### src/rtl/clk_div_pkg.sv
// Shared types and divider field layout for the clock-enable divider controller.
package clk_div_pkg;

  typedef enum logic [1:0] {
    STOP = 2'd0,
    HOLD = 2'd1,
    RUN  = 2'd2
  } state_t;

  localparam int HI_MSB = 15;
  localparam int HI_LSB = 8;
  localparam int LO_MSB = 7;
  localparam int LO_LSB = 0;

  localparam logic [15:0] DEFAULT_DIV = 16'h1717;

  function automatic logic [7:0] div_hi(input logic [15:0] d);
    return d[HI_MSB:HI_LSB];
  endfunction

  function automatic logic [7:0] div_lo(input logic [15:0] d);
    return d[LO_MSB:LO_LSB];
  endfunction

endpackage

### src/rtl/clk_div_ctrl_if.sv
// Control/status bundle of the divider controller; master drives requests, slave is the controller.
interface clk_div_ctrl_if;

  logic        AClkHEn;
  logic        AEn;
  logic        ACfgWr;
  logic [15:0] ACfgData;
  logic        ACfgBusy;
  logic        AClkLvlO;
  logic        AClkEnO;
  logic        AResetON;
  logic [31:0] AStatus;

  modport master (
    output AClkHEn, AEn, ACfgWr, ACfgData,
    input  ACfgBusy, AClkLvlO, AClkEnO, AResetON, AStatus
  );

  modport slave (
    input  AClkHEn, AEn, ACfgWr, ACfgData,
    output ACfgBusy, AClkLvlO, AClkEnO, AResetON, AStatus
  );

endinterface

### src/rtl/clk_div_engine.sv
// Half-period down-counter and level toggle; boundary = counter empty while level is low.
// Frozen when en=0; clear forces the idle phase (count 0, level low).
module clk_div_engine (
  input  logic       clk,
  input  logic       rst,
  input  logic       en,
  input  logic       clear,
  input  logic       run,
  input  logic [7:0] hi_load,
  input  logic [7:0] lo_load,
  output logic       lvl,
  output logic       boundary
);

  logic [7:0] cnt;

  always_ff @(posedge clk) begin
    if (rst) begin
      cnt <= 8'd0;
      lvl <= 1'b0;
    end else if (en) begin
      if (clear) begin
        cnt <= 8'd0;
        lvl <= 1'b0;
      end else if (run) begin
        if (cnt != 8'd0) begin
          cnt <= cnt - 8'd1;
        end else begin
          lvl <= ~lvl;
          cnt <= lvl ? lo_load : hi_load;
        end
      end
    end
  end

  assign boundary = (cnt == 8'd0) && !lvl;

endmodule

### src/rtl/clk_div_ctrl.sv
// Divider controller: STOP/HOLD/RUN sequencing, shadowed divider applied at phase boundaries, reset hold.
// Optional status readback is built when CLK_DIV_CTRL_STATUS_EN is defined; otherwise AStatus reads zero.
module clk_div_ctrl
  import clk_div_pkg::*;
#(
  parameter logic [15:0]       CDivider       = DEFAULT_DIV,
  parameter int                CHoldW         = 8,
  parameter logic [CHoldW-1:0] CResetHold     = CHoldW'(8'h10),
  parameter bit                CResetOnChange = 1'b1
) (
  input  logic           AClkH,
  input  logic           AResetH,
  clk_div_ctrl_if.slave  bus
);

  state_t              state, state_next;
  logic [CHoldW-1:0]   hold, hold_next;
  logic [15:0]         active, shadow;
  logic                pend;
  logic                reset_on;
  logic                lvl, boundary, running, tick, apply;
  logic [7:0]          hi_load;

  assign running = (state != STOP);
  assign tick    = boundary && running && bus.AClkHEn;
  assign apply   = boundary && running && pend;
  // The reload on the applying boundary must already see the new high half-period.
  assign hi_load = apply ? div_hi(shadow) : div_hi(active);

  clk_div_engine u_engine (
    .clk      (AClkH),
    .rst      (AResetH),
    .en       (bus.AClkHEn),
    .clear    (state_next == STOP),
    .run      (running),
    .hi_load  (hi_load),
    .lo_load  (div_lo(active)),
    .lvl      (lvl),
    .boundary (boundary)
  );

  always_ff @(posedge AClkH) begin
    if (AResetH) begin
      state <= STOP;
      hold  <= CResetHold;
    end else if (bus.AClkHEn) begin
      state <= state_next;
      hold  <= hold_next;
    end
  end

  always_comb begin
    state_next = state;
    hold_next  = hold;
    case (state)
      STOP: begin
        if (bus.AEn) begin
          state_next = HOLD;
          hold_next  = CResetHold;
        end
      end
      HOLD: begin
        if (!bus.AEn) begin
          state_next = STOP;
        end else if (tick) begin
          if (hold == '0) state_next = RUN;
          else            hold_next  = hold - CHoldW'(1);
        end
      end
      RUN: begin
        if (!bus.AEn) begin
          state_next = STOP;
        end else if (apply && CResetOnChange) begin
          state_next = HOLD;
          hold_next  = CResetHold;
        end
      end
      default: state_next = STOP;
    endcase
  end

  always_ff @(posedge AClkH) begin
    if (AResetH) begin
      active   <= CDivider;
      shadow   <= CDivider;
      pend     <= 1'b0;
      reset_on <= 1'b0;
    end else if (bus.AClkHEn) begin
      reset_on <= (state_next == RUN);
      if (state == STOP) begin
        pend <= 1'b0;
        if (bus.ACfgWr) begin
          active <= bus.ACfgData;
          shadow <= bus.ACfgData;
        end
      end else if (!bus.AEn) begin
        // Leaving for STOP: any pending value becomes active immediately.
        pend   <= 1'b0;
        active <= bus.ACfgWr ? bus.ACfgData : shadow;
        if (bus.ACfgWr) shadow <= bus.ACfgData;
      end else begin
        if (apply) active <= shadow;
        if (bus.ACfgWr) begin
          shadow <= bus.ACfgData;
          pend   <= 1'b1;
        end else if (apply) begin
          pend <= 1'b0;
        end
      end
    end
  end

  assign bus.ACfgBusy = pend;
  assign bus.AClkLvlO = lvl;
  assign bus.AClkEnO  = tick;
  assign bus.AResetON = reset_on;

`ifdef CLK_DIV_CTRL_STATUS_EN
  logic [15:0] tick_cnt;
  logic [7:0]  hold_field;

  always_ff @(posedge AClkH) begin
    if (AResetH)                                   tick_cnt <= 16'd0;
    else if (bus.AClkHEn && tick && state == RUN)  tick_cnt <= tick_cnt + 16'd1;
  end

  assign hold_field  = (state == RUN) ? tick_cnt[7:0] : 8'(hold);
  assign bus.AStatus = {state, pend, 5'h0, hold_field, active};
`else
  assign bus.AStatus = 32'h0;
`endif

endmodule

### src/flat_wrapper.sv
// flat-port wrapper written by rule: the top's interface ports become plain ports
module clk_div_ctrl_flat import clk_div_pkg::*;
#(
  parameter logic [15:0]       CDivider       = DEFAULT_DIV,
  parameter int                CHoldW         = 8,
  parameter logic [CHoldW-1:0] CResetHold     = CHoldW'(8'h10),
  parameter bit                CResetOnChange = 1'b1
)
  (AClkH, AResetH, bus_AClkHEn, bus_AEn, bus_ACfgWr, bus_ACfgData, bus_ACfgBusy, bus_AClkLvlO, bus_AClkEnO, bus_AResetON, bus_AStatus);
  clk_div_ctrl_if bus_i ();
  input  logic AClkH;
  input  logic AResetH;
  input wire logic [$bits(bus_i.AClkHEn)-1:0] bus_AClkHEn;
  input wire logic [$bits(bus_i.AEn)-1:0] bus_AEn;
  input wire logic [$bits(bus_i.ACfgWr)-1:0] bus_ACfgWr;
  input wire logic [$bits(bus_i.ACfgData)-1:0] bus_ACfgData;
  output wire logic [$bits(bus_i.ACfgBusy)-1:0] bus_ACfgBusy;
  output wire logic [$bits(bus_i.AClkLvlO)-1:0] bus_AClkLvlO;
  output wire logic [$bits(bus_i.AClkEnO)-1:0] bus_AClkEnO;
  output wire logic [$bits(bus_i.AResetON)-1:0] bus_AResetON;
  output wire logic [$bits(bus_i.AStatus)-1:0] bus_AStatus;
  assign bus_i.AClkHEn = bus_AClkHEn;
  assign bus_i.AEn = bus_AEn;
  assign bus_i.ACfgWr = bus_ACfgWr;
  assign bus_i.ACfgData = bus_ACfgData;
  assign bus_ACfgBusy = bus_i.ACfgBusy;
  assign bus_AClkLvlO = bus_i.AClkLvlO;
  assign bus_AClkEnO = bus_i.AClkEnO;
  assign bus_AResetON = bus_i.AResetON;
  assign bus_AStatus = bus_i.AStatus;
  clk_div_ctrl #(.CDivider(CDivider), .CHoldW(CHoldW), .CResetHold(CResetHold), .CResetOnChange(CResetOnChange)) u_core (.AClkH(AClkH), .AResetH(AResetH), .bus(bus_i));
endmodule
### config.mk
export PLATFORM = asap7
export DESIGN_NAME = clk_div_ctrl_flat
export DESIGN_NICKNAME = d
export VERILOG_FILES = /design/src/rtl/clk_div_pkg.sv /design/src/rtl/clk_div_ctrl_if.sv /design/src/rtl/clk_div_engine.sv /design/src/rtl/clk_div_ctrl.sv /design/src/flat_wrapper.sv
export SDC_FILE = /design/constraint.sdc
export NUM_CORES = 1
export LEC_CHECK = 0
export BUFFER_PORTS_ARGS = -buffer_cell BUFx2_ASAP7_75t_R
export CAP_MARGIN = 5
export CORE_MARGIN = 1
export CORE_UTILIZATION = 34
export CORNER = WC
export CTS_BUF_LIST = BUFx4_ASAP7_75t_R
export CTS_CLUSTER_DIAMETER = 30
export DETAILED_ROUTE_END_ITERATION = 10
export GPL_TIMING_DRIVEN = 0
export PLACE_DENSITY = 0.65
export SLEW_MARGIN = 20
export SYNTH_ARGS = -nofsm -noshare
export SYNTH_HDL_FRONTEND = slang
export SYNTH_SLANG_ARGS = --single-unit
### constraint.sdc
# times in ps, capacitances in fF
create_clock -name AClkH -period 1305 [get_ports AClkH]
set_input_delay 65.25 -clock AClkH [delete_from_list [all_inputs] [get_ports AClkH]]
set_output_delay 65.25 -clock AClkH [all_outputs]
set_load 2 [all_outputs]
==> results.md <==
- Cells with a size suffix above 1 make up 38.12% of the layout.
- Global routing used 6.369% of the available tracks across all layers.
- Setup repair after global routing left no endpoint under its margin.
- The final number of max-transition violations was 0.
- The critical path is of the reg2reg type.
- The sort of element at the end of the critical path is a flop.
- After synthesis, the largest area contributor takes up 32.53% of total cell area.
- Entering global routing, the biggest net connects 18 pins.
- The TritonCTS clock tree is done.
- The layout overhead on the synthesized area is 13.58%.
- The effective utilization at floorplan is 34.42%.
- The overall die height is 13.71 um.
- The number of nets with antenna violations after routing is 0.
- Setup total negative slack on the finished layout was measured at 0 ps.
- The worst relative slew slack is 57.15%.
- The final weighted congestion in routability-driven placement is 0.5618.
- The number of cells after detailed placement is 524.
- For this run, design rule violations remaining after detail routing come to 0.
- The power after layout is 88.11 uW.
- The floorplan step defined a die boundary enclosing 187.9 um^2.
- For this run, the number of Yosys warnings is 1.
- By area the synthesized netlist is led by DFFHQNx1_ASAP7_75t_R, NAND2x1_ASAP7_75t_R, BUFx2_ASAP7_75t_R, OA211x2_ASAP7_75t_R, OR3x1_ASAP7_75t_R.
- In this run the worst path has a maximum fanout of 10.
- The worst path uses 37.25% of the clock period.
- The non-filler instance count after layout is 532.
- The leakage dissipation is 649.6 nW.
- The tree is rooted in a BUFx4_ASAP7_75t_R.
- The count of nets after finishing is 466.
- The number of hold violations in the final report was 0.
- The minimum period implied by the final worst setup slack is 486.1 ps.
- The most used standard cell by instance count after synthesis is BUFx2_ASAP7_75t_R.
- The reg-to-reg setup timing slack is 819 ps.
- For this run, the detailed router's first-pass iteration total came to 4.
- For this run, the leading register cell type out of synthesis is DFFHQNx1_ASAP7_75t_R.
- The HPWL after detailed placement is 746.8 um.
- The routed wire length is 980 um.
- The via density per instance is 6.602.
- The endpoint identified for the worst register-to-register timing path is u_core.active[13].
- After clock tree synthesis, the clock-pin slew on the worst setup and hold paths is 46 ps.
- The sequential element share of the synthesized area is 32.53%.
- The floorplan step defined a core boundary enclosing 135.4 um^2.
- STA puts the critical path data arrival time at 549 ps.
- The run finished with clean final reports.
- In this run the worst hold path is classified as in2reg.
- The number of maximum-capacitance constraint violations is 0.
- The leftover overflow at the end of global routing is 0.
- Counting the buffers created by CTS gives 5.
- Buffers placed on the I/O ports in this run total 23.
- The worst-case IR drop observed on VDD is 0.5131 mV.
- For this design the ratio of total power to cell area is 1664 nW/um^2.
- The launching instance or port of the critical path is u_core.u_engine.cnt[0].
- For this block, the via count after detailed routing is 3512.
- At the later pin of the worst-skew pair, clock insertion delay measures 88 ps.
- The cell count after synthesis is 384.
- For this design, the sink count on the clock tree is 52.
- The number of diodes added for antenna fixing is 0.
- The worst setup path is launched from a flop.
- The via count of the first global-routing pass is 3138.
- The average footprint of a synthesized cell is 0.1214 um^2.
- The die is 13.71 um wide.
- Once the clock tree was built, the setup fixing pass inserted 0 buffers.
- The data required time at the worst endpoint is 1368 ps.
- The number of levels in the clock H-tree is 2.
- Setup violations remaining at the end of the flow were counted as 0.
- The synthesized netlist contains 33 unique library cells.
- The number of hold buffers added after CTS was 0.
- The fraction of synthesis flops using an asynchronous set or reset pin is 0%.
- The flip-flop and latch count after synthesis is 52.
- For the worst flop-to-flop path, the logic depth is 7.
- The transition at the pin with the smallest max-transition slack is 137.1 ps.
- For this design the top-level I/O count stands at 57.
- In this run, the number of DRC markers left after iteration 0 of detailed routing was 74.
- The first global-routing pass estimated 1585 um of wire.
- Summed over all instances, the cell type with the most area after synthesis is DFFHQNx1_ASAP7_75t_R.
- The standard-cell row count is 43.
- The commonest cells after synthesis are BUFx2_ASAP7_75t_R, DFFHQNx1_ASAP7_75t_R, NAND2x1_ASAP7_75t_R.
- For this run, the top clock speed supported by timing is 2057 MHz.
- The largest clock skew in the final design is 7.790 ps.
- After detailed routing, the average wire length per cell comes to 1.842 um.
- The last element of the critical path is u_core.active[13].
- The startpoint identified for the worst register-to-register timing path is u_core.u_engine.cnt[0].
- After clock tree synthesis, the repair step resized 0 gates.
- The maximum clock insertion buffer count is 2.
- The mapped netlist covers 46.61 um^2.
-- registers in the layout, summed over array words and instances (netlist names) --
signal,flops
u_core.active,16
u_core.shadow,16
u_core.hold,8
u_core.u_engine.cnt,8
u_core.state,2
u_core.bus.ACfgBusy,1
u_core.u_engine.lvl,1
-- stage by stage --
stage	hold slack [ps]	setup WS [ps]	util, %	area, um^2
floorplan	80.42	855.2	-	47.97
global placement	85.23	828.2	38.51	52.15
detailed placement	85.86	830.3	38.51	52.15
CTS	32.74	821.2	39.09	52.94
global route	35.18	806.5	39.09	52.94
finish	32.55	818.9	39.09	52.94
-- critical path, cell delays in order, from the launching register on --
cell	delay [ps]
DFFHQNx1_ASAP7_75t_R	119
AND5x2_ASAP7_75t_R	62
AND2x6_ASAP7_75t_R	43
AO221x1_ASAP7_75t_R	58
AND2x2_ASAP7_75t_R	49
BUFx3_ASAP7_75t_R	44
OA211x2_ASAP7_75t_R	63
AOI211x1_ASAP7_75t_R	22
-- worst min-delay path by stage --
stage	startpoint	to	cells after the start	slack, ps
2_1_floorplan	u_core.active[5]	u_core.active[5]	1	80
3_3_place_gp	u_core.active[5]	u_core.active[5]	1	85
3_5_place_dp	u_core.active[5]	u_core.active[5]	1	86
4_1_cts	bus_AClkHEn	u_core.state[0]	3	33
5_1_grt	bus_AClkHEn	u_core.state[0]	3	35
6_report	bus_AClkHEn	u_core.state[0]	3	33
-- final cells by class --
type	count	area [um^2]
clock inverter	3	0.2770
timing repair buffer	23	1.677
multi-input combinational	250	25.44
tie	32	1.400
clock buffer	5	0.5103
sequential	52	15.16
fill	699	82.48
tap	86	2.508
inverter	16	0.7144
buffer	65	5.249
-- metal layers --
metal | up-vias | routed length, um | GRT usage (%)
M1 | 1398 | - | -
M2 | 1840 | 408 | 15.46
M3 | 229 | 464 | 12.26
M4 | 42 | 71 | 1.353
M5 | 3 | 32 | 1.890
M6 | 0 | 3 | 0
M7 | - | 0 | 0
-- where the power goes --
part | leakage (nW) | internal (mW) | switching (mW)
registers | 150 | 0.0400 | 0.00201
logic | 487 | 0.0124 | 0.0135
clock network | 12.8 | 0.00653 | 0.0130
-- cell families after synthesis --
logic type | Yosys count | synth area share [%]
simple gates | 145 | 28.84
compound gates | 105 | 25.74
buf+inv | 81 | 12.79
flops | 52 | 32.53
other cells | 1 | 0.09384
-- cell usage in the layout (no fill, tap or decap), drive strengths merged, types with 6 or more instances in the layout --
master and count:
AND2 19, AND3 20, AND4 7, AO21 24, AO32 6, AOI21 6, AOI211 9, BUF 93
DFFHQN 52, INV 19, NAND2 47, NOR2 14, OA21 17, OA211 28, OAI21 11, OR3 25
TIELO 32
No activity file was read; power rests on OpenSTA's default activity.
